This design was run with modified .lib files in place of the original ASAP7 PDK's. Gate delays, capacitances and power were changed (see the excerpt below), so these are not the results of the original ASAP7. The PDK's .lef, .gds and wire RC files are unchanged.

### config.mk
export PLATFORM = asap7
export DESIGN_NAME = lfsr_tick_seq_flat
export DESIGN_NICKNAME = d
export VERILOG_FILES = /design/src/rtl/lfsr_tick_seq_if.sv /design/src/rtl/lfsr_tick_seq.sv /design/src/flat_wrapper.sv
export SDC_FILE = /design/constraint.sdc
export NUM_CORES = 1
export LEC_CHECK = 0
export BUFFER_PORTS_ARGS = -buffer_cell BUFx2_ASAP7_75t_R
export CORE_ASPECT_RATIO = 1.25
export CORE_UTILIZATION = 54
export CORNER = TC
export DETAILED_ROUTE_END_ITERATION = 8
export PLACE_DENSITY = 0.82
export RECOVER_POWER = 25
export SYNTH_ARGS = -nofsm -noshare
export SYNTH_HDL_FRONTEND = slang
export SYNTH_SLANG_ARGS = --single-unit
export TC_NLDM_LIB_FILES = /design/modified/asap7sc7p5t_AO_RVT_TT_nldm_211120.lib /design/modified/asap7sc7p5t_INVBUF_RVT_TT_nldm_220122.lib /design/modified/asap7sc7p5t_OA_RVT_TT_nldm_211120.lib /design/modified/asap7sc7p5t_SIMPLE_RVT_TT_nldm_211120.lib /design/modified/asap7sc7p5t_SEQ_RVT_TT_nldm_220123.lib
### constraint.sdc
# times in ps, capacitances in fF
create_clock -name clk -period 440 [get_ports clk]
set_input_delay 22 -clock clk [delete_from_list [all_inputs] [get_ports clk]]
set_output_delay 22 -clock clk [all_outputs]
set_load 3 [all_outputs]
### src/rtl/lfsr_tick_seq_if.sv
// Control/status bundle between the divided-clock LFSR stepper and its driver.
// The master drives div_clk and the controls; the slave (the stepper) returns the LFSR status.
interface lfsr_tick_seq_if #(
  parameter int WIDTH = 8,
  parameter int CNT_W = 16
);
  logic             div_clk;
  logic             start;
  logic             stop;
  logic             load;
  logic [WIDTH-1:0] seed;
  logic [WIDTH-1:0] q;
  logic             running;
  logic [CNT_W-1:0] step_count;
  logic [CNT_W-1:0] period_len;
  logic             period_done;
  logic             err;

  modport master (
    output div_clk, start, stop, load, seed,
    input  q, running, step_count, period_len, period_done, err
  );

  modport slave (
    input  div_clk, start, stop, load, seed,
    output q, running, step_count, period_len, period_done, err
  );
endinterface

### src/rtl/lfsr_tick_seq.sv
// Fibonacci LFSR stepped once per rising edge of a slow div_clk sampled in the clk domain,
// with seed load, run/stop control, period measurement and lock-up detection.
module lfsr_tick_seq #(
  parameter int               WIDTH    = 8,
  parameter logic [WIDTH-1:0] TAPS     = 8'hB8,
  parameter logic [WIDTH-1:0] RST_SEED = 8'h01,
  parameter int               CNT_W    = 16
) (
  input  logic            clk,
  input  logic            rst,
  lfsr_tick_seq_if.slave  bus
);
  typedef enum logic [1:0] {IDLE, RUN, ERROR} state_t;

  state_t           state;
  logic [2:0]       sync_pipe;  // [0]=s1, [1]=s2, [2]=s3 (previous s2)
  logic             tick;
  logic [WIDTH-1:0] q, seed_reg, q_next;
  logic [CNT_W-1:0] step_count, period_len, cnt_inc;
  logic             running, period_done, err, fb;

  wire rise = sync_pipe[1] & ~sync_pipe[2];

  always_comb begin
    fb = 1'b0;
    for (int i = 0; i < WIDTH; i++) fb = fb ^ (q[i] & TAPS[i]);
    q_next  = {q[WIDTH-2:0], fb};
    cnt_inc = (&step_count) ? step_count : step_count + CNT_W'(1);
  end

  // Rise detect is registered once more so the step lands three clocks after div_clk is first seen high.
  always_ff @(posedge clk) begin
    if (rst) begin
      state       <= IDLE;
      sync_pipe   <= '0;
      tick        <= 1'b0;
      q           <= RST_SEED;
      seed_reg    <= RST_SEED;
      step_count  <= '0;
      period_len  <= '0;
      running     <= 1'b0;
      period_done <= 1'b0;
      err         <= 1'b0;
    end else begin
      sync_pipe   <= {sync_pipe[1:0], bus.div_clk};
      tick        <= rise;
      period_done <= 1'b0;
      case (state)
        IDLE: begin
          if (!bus.stop) begin
            if (bus.load) begin
              if (bus.seed != '0) begin
                q          <= bus.seed;
                seed_reg   <= bus.seed;
                step_count <= '0;
              end else begin
                state <= ERROR;
                err   <= 1'b1;
              end
            end else if (bus.start) begin
              state   <= RUN;
              running <= 1'b1;
            end
          end
        end
        RUN: begin
          if (bus.stop) begin
            state   <= IDLE;
            running <= 1'b0;
          end else if (q == '0) begin
            state   <= ERROR;
            running <= 1'b0;
            err     <= 1'b1;
          end else if (tick) begin
            q <= q_next;
            if (q_next == seed_reg) begin
              period_done <= 1'b1;
              period_len  <= cnt_inc;
              step_count  <= '0;
            end else begin
              step_count  <= cnt_inc;
            end
          end
        end
        ERROR: begin
          running <= 1'b0;
          err     <= 1'b1;
        end
        default: state <= ERROR;
      endcase
    end
  end

  assign bus.q           = q;
  assign bus.running     = running;
  assign bus.step_count  = step_count;
  assign bus.period_len  = period_len;
  assign bus.period_done = period_done;
  assign bus.err         = err;
endmodule

### src/flat_wrapper.sv
// flat-port wrapper written by rule: the top's interface ports become plain ports
module lfsr_tick_seq_flat 
#(
  parameter int               WIDTH    = 8,
  parameter logic [WIDTH-1:0] TAPS     = 8'hB8,
  parameter logic [WIDTH-1:0] RST_SEED = 8'h01,
  parameter int               CNT_W    = 16
)
  (clk, rst, bus_div_clk, bus_start, bus_stop, bus_load, bus_seed, bus_q, bus_running, bus_step_count, bus_period_len, bus_period_done, bus_err);
  lfsr_tick_seq_if #(.WIDTH(WIDTH), .CNT_W(CNT_W)) bus_i ();
  input  logic clk;
  input  logic rst;
  input wire logic [$bits(bus_i.div_clk)-1:0] bus_div_clk;
  input wire logic [$bits(bus_i.start)-1:0] bus_start;
  input wire logic [$bits(bus_i.stop)-1:0] bus_stop;
  input wire logic [$bits(bus_i.load)-1:0] bus_load;
  input wire logic [$bits(bus_i.seed)-1:0] bus_seed;
  output wire logic [$bits(bus_i.q)-1:0] bus_q;
  output wire logic [$bits(bus_i.running)-1:0] bus_running;
  output wire logic [$bits(bus_i.step_count)-1:0] bus_step_count;
  output wire logic [$bits(bus_i.period_len)-1:0] bus_period_len;
  output wire logic [$bits(bus_i.period_done)-1:0] bus_period_done;
  output wire logic [$bits(bus_i.err)-1:0] bus_err;
  assign bus_i.div_clk = bus_div_clk;
  assign bus_i.start = bus_start;
  assign bus_i.stop = bus_stop;
  assign bus_i.load = bus_load;
  assign bus_i.seed = bus_seed;
  assign bus_q = bus_i.q;
  assign bus_running = bus_i.running;
  assign bus_step_count = bus_i.step_count;
  assign bus_period_len = bus_i.period_len;
  assign bus_period_done = bus_i.period_done;
  assign bus_err = bus_i.err;
  lfsr_tick_seq #(.WIDTH(WIDTH), .TAPS(TAPS), .RST_SEED(RST_SEED), .CNT_W(CNT_W)) u_core (.clk(clk), .rst(rst), .bus(bus_i));
endmodule
### asap7_excerpts/config.mk
# From asap7/config.mk (excerpt)
# A value set with ?= is a default, which the design's own settings replace.
export DONT_USE_CELLS          = *x1p*_ASAP7* *xp*_ASAP7*
export DONT_USE_CELLS          += SDF* ICG*
export MIN_ROUTING_LAYER       ?= M2
export MIN_CLK_ROUTING_LAYER   ?= M4
export MAX_ROUTING_LAYER       ?= M7
### asap7_excerpts/tech.lef
# From asap7/lef/asap7_tech_1x_201209.lef (excerpt)
LAYER M1
  TYPE ROUTING ;
  DIRECTION VERTICAL ;
  PITCH 0.036 ;
  WIDTH 0.018 ;
END M1
LAYER M2
  TYPE ROUTING ;
  DIRECTION HORIZONTAL ;
  WIDTH 0.018 ;
  PITCH 0.045 0.036 ;
END M2
LAYER M3
  TYPE ROUTING ;
  DIRECTION VERTICAL ;
  PITCH 0.036 ;
  WIDTH 0.018 ;
END M3
LAYER M4
  TYPE ROUTING ;
  DIRECTION HORIZONTAL ;
  PITCH 0.048 ;
  WIDTH 0.024 ;
END M4
LAYER M5
  TYPE ROUTING ;
  DIRECTION VERTICAL ;
  PITCH 0.048 ;
  WIDTH 0.024 ;
END M5
LAYER M6
  TYPE ROUTING ;
  DIRECTION HORIZONTAL ;
  PITCH 0.064 ;
  WIDTH 0.032 ;
END M6
LAYER M7
  TYPE ROUTING ;
  DIRECTION VERTICAL ;
  PITCH 0.064 ;
  WIDTH 0.032 ;
  TYPE ROUTING ;
  DIRECTION VERTICAL ;
END M7
# From asap7/lef/asap7sc7p5t_28_R_1x_220121a.lef (excerpt)
SITE asap7sc7p5t
  CLASS CORE ;
  SIZE 0.054 BY 0.270 ;
END asap7sc7p5t
### asap7_excerpts/setRC.tcl
# From asap7/setRC.tcl (excerpt)
# kohm/um and fF/um, for estimates until the routed wires are extracted.
set_layer_rc -layer M2 -resistance 4.62311E-02 -capacitance 1.84542E-01
set_layer_rc -layer M3 -resistance 3.63251E-02 -capacitance 1.53955E-01
set_layer_rc -layer M4 -resistance 2.03083E-02 -capacitance 1.89434E-01
set_layer_rc -layer M5 -resistance 1.93005E-02 -capacitance 1.71593E-01
set_layer_rc -layer M6 -resistance 1.18619E-02 -capacitance 1.76146E-01
set_layer_rc -layer M7 -resistance 1.25311E-02 -capacitance 1.47030E-01
set_wire_rc -signal -resistance 3.23151E-02 -capacitance 1.73323E-01
set_wire_rc -clock -resistance 5.13971E-02 -capacitance 1.44549E-01
### asap7_excerpts/modified/cells.lib
/* Modified .lib (not the original ASAP7 values) */
/* An excerpt, not the whole library; the values are the modified ones that the flow read. It holds,
   for a selection of cell families, the type with the most total area after synthesis of run 1.
   Some cells of the worst setup path after synthesis of run 1 are included. Delay tables are given
   for some arcs of that path, cut to the rows and columns near its slews and loads. Of an arc's
   conditions, only those that set its delay on the path are kept. The other tables are samples, cut
   to their first index points. All files have the units and conditions of the first. Other cells,
   attributes and tables are omitted. */
/* /design/modified/asap7sc7p5t_AO_RVT_TT_nldm_211120.lib (modified) */
library (asap7sc7p5t_AO_RVT_TT_nldm_211120) {
  delay_model : table_lookup;
  capacitive_load_unit (1,ff);
  leakage_power_unit : "1pW";
  time_unit : "1ps";
  voltage_unit : "1V";
  nom_voltage : 0.7;
  lu_table_template (delay_template_7x7_x1) {
    variable_1 : input_net_transition;
    variable_2 : total_output_net_capacitance;
  }
  power_lut_template (power_template_7x7_x1) {
    variable_1 : input_transition_time;
    variable_2 : total_output_net_capacitance;
  }
  cell (AOI211x1_ASAP7_75t_R) {
    area : 0.17496;
    leakage_power () {
      value : 113.235;
    }
    pin (Y) {
      direction : output;
      function : "(!A1 * !B * !C) + (!A2 * !B * !C)";
      max_capacitance : 46.08;
      timing () {
        related_pin : "A1";
        timing_sense : negative_unate;
        timing_type : combinational;
        cell_rise (delay_template_7x7_x1) {
          index_1 ("5, 10");
          index_2 ("0.72, 1.44");
          values ( \
            "16.7392, 22.0266", \
            "18.381, 23.6826" \
          );
        }
      }
      internal_power () {
        related_pin : "C";
        when : "(!A1 * !A2 * !B)";
        rise_power (power_template_7x7_x1) {
          index_1 ("5, 10, 20");
          index_2 ("0.72, 1.44");
          values ( \
            "0.176331, 0.178645", \
            "0.172018, 0.174251", \
            "0.168449, 0.170857" \
          );
        }
      }
    }
    pin (A1) {
      direction : input;
      capacitance : 0.739217;
    }
    pin (A2) {
      direction : input;
      capacitance : 0.814552;
    }
    pin (B) {
      direction : input;
      capacitance : 0.792605;
    }
    pin (C) {
      direction : input;
      capacitance : 0.867771;
    }
  }
}
/* /design/modified/asap7sc7p5t_INVBUF_RVT_TT_nldm_220122.lib (modified) */
library (asap7sc7p5t_INVBUF_RVT_TT_nldm_211120) {
  lu_table_template (delay_template_7x7_x1) {
    variable_1 : input_net_transition;
    variable_2 : total_output_net_capacitance;
  }
  cell (BUFx2_ASAP7_75t_R) {
    area : 0.0729;
    leakage_power () {
      value : 152.797;
    }
    pin (Y) {
      direction : output;
      function : "A";
      max_capacitance : 92.16;
    }
    pin (A) {
      direction : input;
      capacitance : 0.582364;
    }
  }
  cell (BUFx6f_ASAP7_75t_R) {
    area : 0.1458;
    pin (Y) {
      direction : output;
      function : "A";
      max_capacitance : 184.32;
      timing () {
        related_pin : "A";
        timing_sense : positive_unate;
        timing_type : combinational;
        cell_fall (delay_template_7x7_x1) {
          index_1 ("5, 10, 20, 40");
          index_2 ("2.88, 5.76");
          values ( \
            "15.2216, 17.3801", \
            "16.9784, 19.1388", \
            "20.41, 22.5397", \
            "26.1828, 28.4182" \
          );
        }
      }
    }
    pin (A) {
      direction : input;
      capacitance : 1.31113;
    }
  }
  cell (INVx1_ASAP7_75t_R) {
    area : 0.04374;
    leakage_power () {
      value : 32.7416;
    }
    pin (Y) {
      direction : output;
      function : "!A";
      max_capacitance : 46.08;
      timing () {
        related_pin : "A";
        timing_sense : negative_unate;
        timing_type : combinational;
        cell_rise (delay_template_7x7_x1) {
          index_1 ("5, 10");
          index_2 ("0.72, 1.44, 2.88");
          values ( \
            "7.66694, 10.9238, 17.2888", \
            "9.65629, 12.8936, 19.2173" \
          );
        }
      }
    }
    pin (A) {
      direction : input;
      capacitance : 0.613729;
    }
  }
}
/* /design/modified/asap7sc7p5t_OA_RVT_TT_nldm_211120.lib (modified) */
library (asap7sc7p5t_OA_RVT_TT_nldm_211120) {
  lu_table_template (delay_template_7x7_x1) {
    variable_1 : input_net_transition;
    variable_2 : total_output_net_capacitance;
  }
  power_lut_template (power_template_7x7_x1) {
    variable_1 : input_transition_time;
    variable_2 : total_output_net_capacitance;
  }
  cell (OA211x2_ASAP7_75t_R) {
    area : 0.11664;
    leakage_power () {
      value : 167.953;
    }
    pin (Y) {
      direction : output;
      function : "(A1 * B * C) + (A2 * B * C)";
      max_capacitance : 92.16;
      timing () {
        related_pin : "A2";
        timing_sense : positive_unate;
        timing_type : combinational;
        cell_fall (delay_template_7x7_x1) {
          index_1 ("10, 20, 40");
          index_2 ("1.44, 2.88, 5.76");
          values ( \
            "41.1088, 46.057, 53.9884", \
            "44.7419, 49.6846, 57.6261", \
            "53.0675, 57.949, 65.8939" \
          );
        }
      }
      internal_power () {
        related_pin : "C";
        when : "(!A1 * A2 * B)";
        rise_power (power_template_7x7_x1) {
          index_1 ("5, 10");
          index_2 ("1.44, 2.88, 5.76");
          values ( \
            "0.151434, 0.156409, 0.162764", \
            "0.149848, 0.154934, 0.161726" \
          );
        }
      }
    }
    pin (A1) {
      direction : input;
      capacitance : 0.380712;
    }
    pin (A2) {
      direction : input;
      capacitance : 0.403188;
    }
    pin (B) {
      direction : input;
      capacitance : 0.307173;
    }
    pin (C) {
      direction : input;
      capacitance : 0.315474;
    }
  }
}
/* /design/modified/asap7sc7p5t_SIMPLE_RVT_TT_nldm_211120.lib (modified) */
library (asap7sc7p5t_SIMPLE_RVT_TT_nldm_211120) {
  lu_table_template (delay_template_7x7_x1) {
    variable_1 : input_net_transition;
    variable_2 : total_output_net_capacitance;
  }
  cell (AND2x2_ASAP7_75t_R) {
    area : 0.08748;
    leakage_power () {
      value : 157.275;
    }
    pin (Y) {
      direction : output;
      function : "(A * B)";
      max_capacitance : 92.16;
      timing () {
        related_pin : "A";
        timing_sense : positive_unate;
        timing_type : combinational;
        cell_rise (delay_template_7x7_x1) {
          index_1 ("5, 10, 20");
          index_2 ("1.44, 2.88, 5.76");
          values ( \
            "21.9762, 26.0286, 33.0692", \
            "23.3461, 27.3862, 34.454", \
            "25.9569, 29.9901, 37.0399" \
          );
        }
      }
    }
    pin (A) {
      direction : input;
      capacitance : 0.483326;
    }
    pin (B) {
      direction : input;
      capacitance : 0.526322;
    }
  }
  cell (NAND2x1_ASAP7_75t_R) {
    area : 0.08748;
    leakage_power () {
      value : 62.0401;
    }
    pin (Y) {
      direction : output;
      function : "(!A) + (!B)";
      max_capacitance : 46.08;
    }
    pin (A) {
      direction : input;
      capacitance : 1.02979;
    }
    pin (B) {
      direction : input;
      capacitance : 1.02994;
    }
  }
  cell (NAND2x2_ASAP7_75t_R) {
    area : 0.1458;
    pin (Y) {
      direction : output;
      function : "(!A) + (!B)";
      max_capacitance : 92.16;
      timing () {
        related_pin : "B";
        timing_sense : negative_unate;
        timing_type : combinational;
        cell_fall (delay_template_7x7_x1) {
          index_1 ("20, 40, 80");
          index_2 ("1.44, 2.88");
          values ( \
            "14.5134, 18.5844", \
            "18.2585, 23.8928", \
            "22.6625, 30.1885" \
          );
        }
      }
    }
    pin (A) {
      direction : input;
      capacitance : 1.99893;
    }
    pin (B) {
      direction : input;
      capacitance : 2.1211;
    }
  }
  cell (NOR2x1_ASAP7_75t_R) {
    area : 0.08748;
    leakage_power () {
      value : 73.8565;
    }
    pin (Y) {
      direction : output;
      function : "(!A * !B)";
      max_capacitance : 46.08;
      timing () {
        related_pin : "A";
        timing_sense : negative_unate;
        timing_type : combinational;
        cell_rise (delay_template_7x7_x1) {
          index_1 ("5, 10, 20");
          index_2 ("0.72, 1.44");
          values ( \
            "9.68598, 12.614", \
            "11.2552, 14.2064", \
            "13.7466, 17.0305" \
          );
        }
      }
    }
    pin (A) {
      direction : input;
      capacitance : 0.831129;
    }
    pin (B) {
      direction : input;
      capacitance : 0.844259;
    }
  }
  cell (OR3x1_ASAP7_75t_R) {
    area : 0.08748;
    leakage_power () {
      value : 119.532;
    }
    pin (Y) {
      direction : output;
      function : "(A) + (B) + (C)";
      max_capacitance : 46.08;
      timing () {
        related_pin : "A";
        timing_sense : positive_unate;
        timing_type : combinational;
        cell_rise (delay_template_7x7_x1) {
          index_1 ("5, 10");
          index_2 ("0.72, 1.44, 2.88");
          values ( \
            "15.3004, 18.8197, 25.5078", \
            "17.2275, 20.7401, 27.4388" \
          );
        }
      }
    }
    pin (A) {
      direction : input;
      capacitance : 0.437717;
    }
    pin (B) {
      direction : input;
      capacitance : 0.409266;
    }
    pin (C) {
      direction : input;
      capacitance : 0.409478;
    }
  }
  cell (XNOR2x2_ASAP7_75t_R) {
    area : 0.16038;
    leakage_power () {
      value : 193.96;
    }
    pin (Y) {
      direction : output;
      function : "(A * B) + (!A * !B)";
      max_capacitance : 92.16;
    }
    pin (A) {
      direction : input;
      capacitance : 0.739218;
    }
    pin (B) {
      direction : input;
      capacitance : 0.714664;
    }
  }
  cell (XOR2x1_ASAP7_75t_R) {
    area : 0.17496;
    pin (Y) {
      direction : output;
      function : "(A * !B) + (!A * B)";
      max_capacitance : 46.08;
      timing () {
        related_pin : "B";
        timing_sense : positive_unate;
        timing_type : combinational;
        when : "!A";
        cell_rise (delay_template_7x7_x1) {
          index_1 ("20, 40");
          index_2 ("1.44, 2.88");
          values ( \
            "35.828, 43.9007", \
            "41.8116, 49.8234" \
          );
        }
      }
    }
    pin (A) {
      direction : input;
      capacitance : 1.15444;
    }
    pin (B) {
      direction : input;
      capacitance : 1.15716;
    }
  }
}
/* /design/modified/asap7sc7p5t_SEQ_RVT_TT_nldm_220123.lib (modified) */
library (asap7sc7p5t_SEQ_RVT_TT_nldm_220123) {
  lu_table_template (delay_template_7x7) {
    variable_1 : input_net_transition;
    variable_2 : total_output_net_capacitance;
  }
  power_lut_template (passive_power_template_7x1) {
    variable_1 : input_transition_time;
  }
  cell (DFFHQNx1_ASAP7_75t_R) {
    area : 0.2916;
    leakage_power () {
      value : 225.142;
    }
    pin (QN) {
      direction : output;
      function : "IQN";
      max_capacitance : 46.08;
      timing () {
        related_pin : "CLK";
        timing_sense : non_unate;
        timing_type : rising_edge;
        cell_rise (delay_template_7x7) {
          index_1 ("5, 10");
          index_2 ("2.88, 5.76");
          values ( \
            "74.0217, 90.5231", \
            "76.1705, 92.6697" \
          );
        }
      }
    }
    pin (CLK) {
      direction : input;
      capacitance : 0.356052;
      internal_power () {
        when : "(!D * !QN)";
        fall_power (passive_power_template_7x1) {
          index_1 ("5, 10");
          values ( \
            "0.585314, 0.581813" \
          );
        }
      }
    }
    pin (D) {
      direction : input;
      capacitance : 0.419117;
    }
    ff (IQN,IQNN) {
      clocked_on : "CLK";
      next_state : "!D";
    }
  }
}
(results with the modified .lib)
* Use of the excerpt's cells after synthesis of run 1
** Cells by type
- DFFHQNx1 :: number 57, area 16.621 um^2
- OA211x2 :: number 35, area 4.082 um^2
- AOI211x1 :: number 16, area 2.799 um^2
- BUFx2 :: number 33, area 2.406 um^2
- XNOR2x2 :: number 14, area 2.245 um^2
- INVx1 :: number 50, area 2.187 um^2
- NAND2x1 :: number 25, area 2.187 um^2
- OR3x1 :: number 23, area 2.012 um^2
- NOR2x1 :: number 10, area 0.875 um^2
- AND2x2 :: number 9, area 0.787 um^2
- BUFx6f :: number 3, area 0.437 um^2
- XOR2x1 :: number 2, area 0.350 um^2
- NAND2x2 :: number 2, area 0.292 um^2
- types not in the excerpt (15) :: number 92, area 9.667 um^2
- total :: number 371, area 46.948 um^2

* Cell delays on the worst setup path before layout of run 1
Ideal clock, no wire load.
** Launch
- Path kind :: register to register
- Clock arrival at the launching flip-flop :: 0.0 ps
** Arcs
- DFFHQNx1 :: timing arc CLK->QN, transitions rise->rise, input slew 0.0 ps, load 4.16 fF, cell delay 79.2 ps
- XNOR2x1 :: timing arc A->Y, transitions rise->rise, input slew 59.0 ps, load 1.14 fF, cell delay 47.5 ps
- XNOR2x1 :: timing arc B->Y, transitions rise->rise, input slew 39.8 ps, load 1.54 fF, cell delay 41.0 ps
- XOR2x1 :: timing arc B->Y, transitions rise->rise, input slew 36.7 ps, load 2.63 fF, cell delay 47.5 ps
- NAND2x2 :: timing arc B->Y, transitions rise->fall, input slew 48.1 ps, load 2.75 fF, cell delay 24.6 ps
- BUFx6f :: timing arc A->Y, transitions fall->fall, input slew 29.0 ps, load 4.26 fF, cell delay 24.1 ps
- OA211x2 :: timing arc B->Y, transitions fall->fall, input slew 9.7 ps, load 0.40 fF, cell delay 42.3 ps
- OA211x2 :: timing arc A2->Y, transitions fall->fall, input slew 15.0 ps, load 1.31 fF, cell delay 42.5 ps
- BUFx6f :: timing arc A->Y, transitions fall->fall, input slew 18.9 ps, load 0.42 fF, cell delay 18.2 ps
** At the end point
- Arrival :: 366.8 ps
- Required time :: 434.1 ps
- Path slack :: 67.2 ps

(results with the modified .lib)
==> results.cfg, run 1 <==
[sta]
period_minus_slack_ps = 410
timing.final.max_slew_violations = 0
fin_tns_setup_ps = 0
hold_ws_ps = 11.2
slew_headroom_pct = 51.6
setup_violations = 0
clock.fmax_mhz = 2440
fin_worst_skew_ps = 6.04
rsz0062_at_grt = false
hold_viol_final = 0
period_share_pct = 93.1
tightest_slew_ps = 155
timing.final.ws_setup_ps = 30.2

[clock_network]
cts-buffers-inserted = 9
cts_tree = built
cts_root_buffer = BUFx2
post_cts_resized = 0
clk_latency_ps = 61
clk_pin_slew_worst_paths_ps = 28
cts-htree-levels = 3
numClockSinks = 57
cts_buffer_depth = 2

[synthesis]
synth_area_leaders = DFFHQNx1, OA211x2, AOI211x1
ys.flop_type = DFFHQNx1
synth-seq-cells = 57
synth.largest_area_cell = DFFHQNx1
synth_top_area_share_pct = 35.4
ys_async_sr_fraction_pct = 0
synth-seq-area-share_pct = 35.4
yosysWarnings = 1
synth_nets = 385
syn_inst = 371
syn-cell-area_um2 = 46.9
yosysMostFrequentCell = DFFHQNx1
synth_area_per_cell_um2 = 0.127
synthDistinctLibCells = 28
ys_top_cells_by_count = DFFHQNx1, INVx1, OA211x2

[global_route]
grt_pass1_wl_mm = 1.45
grt_max_degree = 32
groute.usage.overall_pct = 8.76
gr-total-overflow = 0
grt_pass1_vias = 3196

[floorplanning]
std_cell_rows = 38
die_w_um = 10.3
core_um2 = 84.8
dieArea_um2 = 128
start_util_pct = 55.4
die_h_um = 12.4
ioPinCount = 57

[pwr]
p_leak_nw = 49.5
p_per_area_nw_per_um2 = 5700
ir_drop_v = 0.00189

[detailed_routing]
viasPerCell = 6.70
wl_per_cell_um = 1.81
drc = 0
dr.pass1.iters = 4
wl_um = 886
initialDrtViolationCount = 77
ant_nets = 0
vias = 3277

[finish]
utilization_pct = 61.8
reg.largest.list = u_core.bus.period_len x16, u_core.bus.step_count x16
diodes = 0
drive_gt1_share_pct = 41.2
syn_to_final_growth_pct = 11.6
fin_nets = 422
fillers = 451

[place]
pre_cts_ws_ps = 48.4
port-buffer-count = 56
dp_hpwl_um = 648
gp_congestion = 0.580

[setup_path]
cp.arrival_ps = 449
cp_top_family = XOR/XNOR gates
crit_fanout = 15
slowest_stage = DFFHQNx1
worst_setup_path_end_kind = flop
path_cells = XNOR2x1 > XNOR2x1 > XOR2x1 > NAND2x2 > NOR2x1 > BUFx3 > AOI211x1
crit_buf_inv = 1
crit_path_frequent_cell = XNOR2x1
worstSetupPathType = reg -> reg
slowest_delay_ps = 94
required_ps = 480
worst-path-stages = 7
start_kind = flop
reg2regPathDepth = 7

[job]
cap_violations = 0

[hold_path]
hp-class = in -> reg
hold_depth = 3

[run_status]
status = completed
-- metal layers --
metal	up-vias	wire (um)	GRT usage [%]
M1	1303	-	-
M2	1744	324	18.0
M3	189	458	18.5
M4	41	68	2.45
M5	0	35	3.75
M6	0	0	0
M7	-	0	0
-- metrics by stage --
stage	total power [mW]	cells	cell area (um2)
after floorplan	0.202	371	46.9
after global placement	0.207	463	50.1
after detailed placement	0.208	463	50.1
after CTS	0.299	488	52.3
after global routing	0.307	489	52.4
final	0.299	489	52.4
-- cell usage in the layout, fill, tap and decap left out, drive strengths merged, types with 3 or more instances in the layout --
cell type,n
INV,55
DFFHQN,57
AOI211,16
AND3,3
OR2,3
OA21,15
OR3,23
NAND2,27
OA211,35
BUF,85
AO21,13
AND2,9
AOI21,15
NOR2,10
XOR2,3
OR4,11
XNOR2,16
OAI21,8
AND4,5
-- power breakdown --
group | internal (mW) | switching [mW] | leakage, nW | total, mW
clock network | 0.0395 | 0.0569 | 1.90 | 0.0964
logic | 0.0160 | 0.0211 | 35.3 | 0.0371
registers | 0.161 | 0.00453 | 12.3 | 0.165
-- path summary, 6_finish.rpt --
check	slack [ps]	start	end
hold reg to reg	55	u_core.sync_pipe[0]$_SDFF_PP0_	u_core.sync_pipe[1]$_SDFF_PP0_
hold / removal	11	bus_seed[0]	u_core.seed_reg[0]$_SDFFE_PP1P_
setup reg to reg	30	u_core.bus.q[4]$_SDFFE_PP0P_	u_core.bus.period_len[13]$_SDFFE_PP0P_
setup / recovery	30	u_core.bus.q[4]$_SDFFE_PP0P_	u_core.bus.period_len[13]$_SDFFE_PP0P_
-- what timing repair did --
item                       in CTS  in global routing
setup buffers                   0                  0
setup endpoints to repair       0                  0
hold endpoints to repair        8                  1
hold buffers                    9                  1
-- worst min-delay path, stage by stage --
cell    delay (ps)
BUFx2           17
OR2x2           26
AO21x1          25
-- cells by family (layout without fill, tap and decap cells) --
logic type / Yosys count / count (layout) / share of synthesized area, %
AO/OA/AOI/OAI: 102 / 102 / 26.1
XOR/XNOR: 19 / 19 / 6.61
buffers and inverters: 98 / 140 / 13.0
flip-flops: 57 / 57 / 35.4
AND/OR/NAND/NOR: 95 / 95 / 19.0
-- layout make-up --
class	count	area (um2)	share of cell area, %
Multi-Input combinational cell	216	24.2	46.3
Inverter	50	2.19	4.18
Timing Repair Buffer	74	5.51	10.5
Tap cell	76	2.22	4.23
Clock inverter	5	0.408	0.780
Clock buffer	11	1.18	2.26
Sequential cell	57	16.6	31.7
(Power assumes the default switching activity.)
==> run 2, diff against run 1 <==
Settings changed: RECOVER_POWER 25 to 50, REMOVE_ABC_BUFFERS set to 1.
(results with the modified .lib)
==> results.cfg, run 2 (synthesis results as in run 1) <==
[sta]
period_share_pct = 91.1
timing.final.ws_setup_ps = 39.0
slew_headroom_pct = 53.4
hold_viol_final = 0
fin_worst_skew_ps = 4.38
period_minus_slack_ps = 401
tightest_slew_ps = 149
rsz0062_at_grt = false
clock.fmax_mhz = 2490
setup_violations = 0
timing.final.max_slew_violations = 0
fin_tns_setup_ps = 0

[setup_path]
reg2regPathDepth = 6
cp.arrival_ps = 439
cp_top_family = XOR/XNOR gates
r2r_slack_ps = 39
r2r_end = u_core.bus.step_count[11]$_SDFFE_PP0P_
crit_path_frequent_cell = XOR2x1
crit_fanout = 12
worstSetupPathType = reg -> reg
slowest_delay_ps = 92
path_cells = XOR2x1 > XNOR2x1 > XOR2x1 > AO21x1 > OR3x1 > AOI21x1
start_kind = flop
reg2reg_from = u_core.bus.q[5]$_SDFFE_PP0P_
required_ps = 478
slowest_stage = DFFHQNx1
worst_setup_path_end_kind = flop
crit_buf_inv = 0

[finish]
reg.largest.list = u_core.bus.period_len x16, u_core.bus.step_count x16
diodes = 0
syn_to_final_growth_pct = 10.7
drive_gt1_share_pct = 40.7
mostFrequentLayoutCells = BUFx2, DFFHQNx1, INVx1
final_common_cell = BUFx2
fin_nets = 420
utilization_pct = 61.3
fillers = 435

[detailed_routing]
drc = 0
viasPerCell = 6.76
dr.pass1.iters = 5
ant_nets = 0
initialDrtViolationCount = 101
wl_um = 867
vias = 3283
wl_per_cell_um = 1.78

[floorplanning]
die_w_um = 10.3
ioPinCount = 57
core_um2 = 84.8
die_h_um = 12.4
std_cell_rows = 38
start_util_pct = 55.4
dieArea_um2 = 128

[clock_network]
cts_root_buffer = BUFx2
post_cts_resized = 0
cts-htree-levels = 3
cts_buffer_depth = 2
clk_pin_slew_worst_paths_ps = 23
numClockSinks = 57
cts_tree = built
cts-buffers-inserted = 9
clk_latency_ps = 58

[hold_path]
hp-class = in -> reg
hold_end = u_core.sync_pipe[0]$_SDFF_PP0_
hold_depth = 4
min_from = bus_div_clk

[job]
cap_violations = 0

[global_route]
groute.usage.overall_pct = 8.57
grt_max_degree = 36
grt_pass1_wl_mm = 1.42
grt_pass1_vias = 3129
gr-total-overflow = 0

[pwr]
p_leak_nw = 49.1
p_per_area_nw_per_um2 = 5460
ir_drop_v = 0.00130

[place]
pre_cts_ws_ps = 46.3
gp_congestion = 0.548
port-buffer-count = 56
dp_hpwl_um = 618

[run_status]
status = completed
[run 2: tightest hold or removal path, cell delays in order]
cell and delay, ps:
BUFx2 14, BUFx2 16, BUFx2 16, AND2x2 19
[run 2: report_power, final]
part,total [mW],internal [mW],switching [mW]
clock network,0.0815,0.0351,0.0464
registers,0.166,0.161,0.00471
logic,0.0366,0.0158,0.0208
[run 2: layout make-up]
| type | count | area (um2) | share of cell area, % |
|---|---|---|---|
| clock buffers | 15 | 1.31 | 2.52 |
| inverters | 50 | 2.19 | 4.21 |
| multi-input cells | 216 | 24.2 | 46.6 |
| flip-flops and latches | 57 | 16.6 | 32.0 |
| well taps | 76 | 2.22 | 4.26 |
| repair buffers | 72 | 5.41 | 10.4 |
[run 2: metrics by stage]
step | power, mW | hold WS (ps) | std cells | area (um2)
after floorplan | 0.197 | 14.7 | 323 | 43.1
after global placement | 0.207 | 43.9 | 462 | 50.0
after detailed placement | 0.207 | 43.9 | 462 | 50.0
after CTS | 0.284 | 0.128 | 480 | 51.6
after global routing | 0.292 | 4.28 | 486 | 52.0
final | 0.284 | 10.8 | 486 | 52.0
[run 2: what timing repair did]
action | in CTS | in global routing
hold endpoints to repair | 2 | 6
hold buffers | 3 | 6
setup buffers | 0 | 0
[run 2: worst max-delay path by stage]
stage / startpoint / end / slack [ps] / cells past startpoint
floorplan: u_core.state[0]$_SDFFE_PP0P_ / u_core.bus.step_count[0]$_SDFFE_PP0P_ / 6 / 6
CTS: u_core.bus.q[5]$_SDFFE_PP0P_ / u_core.bus.step_count[11]$_SDFFE_PP0P_ / 43 / 6
global placement: u_core.bus.q[5]$_SDFFE_PP0P_ / u_core.bus.step_count[3]$_SDFFE_PP0P_ / 51 / 6
global route: u_core.bus.q[5]$_SDFFE_PP0P_ / u_core.bus.period_len[14]$_SDFFE_PP0P_ / 28 / 7
detailed placement: u_core.bus.q[5]$_SDFFE_PP0P_ / u_core.bus.step_count[1]$_SDFFE_PP0P_ / 46 / 6
finish: u_core.bus.q[5]$_SDFFE_PP0P_ / u_core.bus.step_count[11]$_SDFFE_PP0P_ / 39 / 6
[run 2: routing by layer]
layer | vias up | wire length (um) | share of wire (%) | track usage (%)
M4 | 40 | 90 | 10 | 2.73
M6 | 0 | 0 | 0 | 0
M2 | 1748 | 308 | 36 | 17.9
M7 | - | 0 | 0 | 0
M1 | 1298 | - | - | -
M3 | 197 | 434 | 50 | 17.8
M5 | 0 | 33 | 3.8 | 3.35
==> run 3, diff against run 2 <==
Settings changed: BUFFER_PORTS_ARGS -buffer_cell BUFx2_ASAP7_75t_R to -buffer_cell BUFx4_ASAP7_75t_R, RECOVER_POWER 50 to 25.
(results with the modified .lib)
==> results.cfg, run 3 (synthesis results as in run 1) <==
[clock_network]
numClockSinks = 57
cts_setup_buffers = 0
cts-buffers-inserted = 9
post_cts_resized = 0
clk_pin_slew_worst_paths_ps = 24
cts_buffer_depth = 2
cts_tree = built
cts-htree-levels = 3
clk_latency_ps = 58
cts_root_buffer = BUFx2

[floorplanning]
ioPinCount = 57
std_cell_rows = 38
dieArea_um2 = 128
die_h_um = 12.4
core_um2 = 84.8
start_util_pct = 55.4
die_w_um = 10.3

[global_route]
grt_pass1_vias = 3040
grt_pass1_wl_mm = 1.41
gr-total-overflow = 0
grt_max_degree = 36
groute.usage.overall_pct = 8.64

[sta]
period_minus_slack_ps = 401
fin_tns_setup_ps = 0
tightest_slew_ps = 159
setup_violations = 0
timing.final.ws_setup_ps = 38.9
fin_worst_skew_ps = 4.27
rsz0062_at_grt = false
clock.fmax_mhz = 2490
slew_headroom_pct = 50.4
period_share_pct = 91.2
hold_viol_final = 0
timing.final.max_slew_violations = 0

[place]
placedCellCount = 461
dp_hpwl_um = 616
pre_cts_ws_ps = 44.6
gp_congestion = 0.554
port-buffer-count = 56
dpl_cell_area_um2 = 51.6

[pwr]
internal_power_uw = 216
ir_drop_v = 0.00173
p_per_area_nw_per_um2 = 5400
switching_power_uw = 72.9
seq_power_share_pct = 57.3
p_leak_nw = 54.1
swShare_pct = 25.2
p_comb_share_pct = 13.2
clkPwrFrac_pct = 29.5

[detailed_routing]
wl_um = 878
wl_m3_um = 442
initialDrtViolationCount = 85
viasPerCell = 6.75
vias = 3267
drc = 0
drt-m2-wl_um = 321
wl_per_cell_um = 1.81
dr.pass1.iters = 2
route.m4.wl_um = 78
ant_nets = 0

[run_status]
status = completed

[setup_path]
crit_path_frequent_cell = XOR2x1
start_kind = flop
required_ps = 478
slowest_stage = DFFHQNx1
path_cells = XOR2x1 > XNOR2x1 > XOR2x1 > AO21x1 > OR3x1 > AOI21x1
worst_setup_path_end_kind = flop
worstSetupPathType = reg -> reg
cp.arrival_ps = 439
crit_fanout = 12
slowest_delay_ps = 92

[finish]
reg.largest.list = u_core.bus.period_len x16, u_core.bus.step_count x16
diodes = 0
final_common_cell = DFFHQNx1
utilization_pct = 63.0
finalNonFillerCells = 484
mostFrequentLayoutCells = DFFHQNx1, BUFx4, INVx1
drive_gt1_share_pct = 40.4
final_cell_area_um2 = 53.4
syn_to_final_growth_pct = 13.8
fin_nets = 417

[hold_path]
hp-class = in -> reg

[job]
cap_violations = 0
run 3: cell count changes in the layout (fill, tap and decap cells not counted):
| cell | previous run | this run |
|---|---|---|
| BUFx4 | 0 | 55 |
| BUFx2 | 75 | 19 |
| BUFx5 | 1 | 2 |
| BUFx3 | 6 | 5 |
| BUFx4f | 4 | 3 |
run 3: metal layers:
layer | up-vias | GRT usage (%) | share of wire [%]
M1 | 1293 | - | -
M2 | 1742 | 18.2 | 37
M3 | 193 | 17.6 | 50
M4 | 39 | 3.35 | 8.9
M5 | 0 | 3.09 | 4.1
M6 | 0 | 0 | 0
M7 | - | 0 | 0
run 3: area by class of cell:
type / instances / area, um2
fill: 454 / 31.3
multi-input combinational: 216 / 24.2
sequential: 57 / 16.6
timing repair buffer: 69 / 6.78
tap: 76 / 2.22
inverter: 50 / 2.19
clock buffer: 16 / 1.39
run 3: power groups by stage:
| stage | Clock, mW | Sequential (mW) | Combinational [mW] |
|---|---|---|---|
| floorplan | 0 | 0.171 | 0.0252 |
| global placement | 0 | 0.172 | 0.0368 |
| detailed placement | 0 | 0.172 | 0.0370 |
| CTS | 0.0856 | 0.166 | 0.0374 |
| global route | 0.0918 | 0.166 | 0.0401 |
| finish | 0.0852 | 0.166 | 0.0380 |
run 3: final timing paths:
check	startpoint	to	cells after the start	slack, ps
worst max-delay path	u_core.bus.q[5]$_SDFFE_PP0P_	u_core.bus.step_count[11]$_SDFFE_PP0P_	6	39
worst min-delay path	bus_seed[1]	u_core.seed_reg[1]$_SDFFE_PP0P_	2	7
worst max register to register	u_core.bus.q[5]$_SDFFE_PP0P_	u_core.bus.step_count[11]$_SDFFE_PP0P_	6	39
worst min register to register	u_core.sync_pipe[1]$_SDFF_PP0_	u_core.sync_pipe[2]$_SDFF_PP0_	1	56
run 3: critical path: cells and delay by family, from the launching register on:
kind / cells / cell delay [ps]
flops: 1 / 92
compound gates: 2 / 91
simple gates: 1 / 53
xor+xnor: 3 / 143
run 3: what timing repair did:
action,4_1_cts,5_1_grt
hold endpoints to repair,1,6
endpoints found under the setup margin,0,0
hold buffers,1,6
run 3: stage by stage:
step | power [mW] | hold WS (ps)
floorplan | 0.197 | 14.7
finish | 0.289 | 6.64
global route | 0.298 | 1.62
CTS | 0.289 | 0.175
global placement | 0.209 | 51.5
detailed placement | 0.209 | 51.6
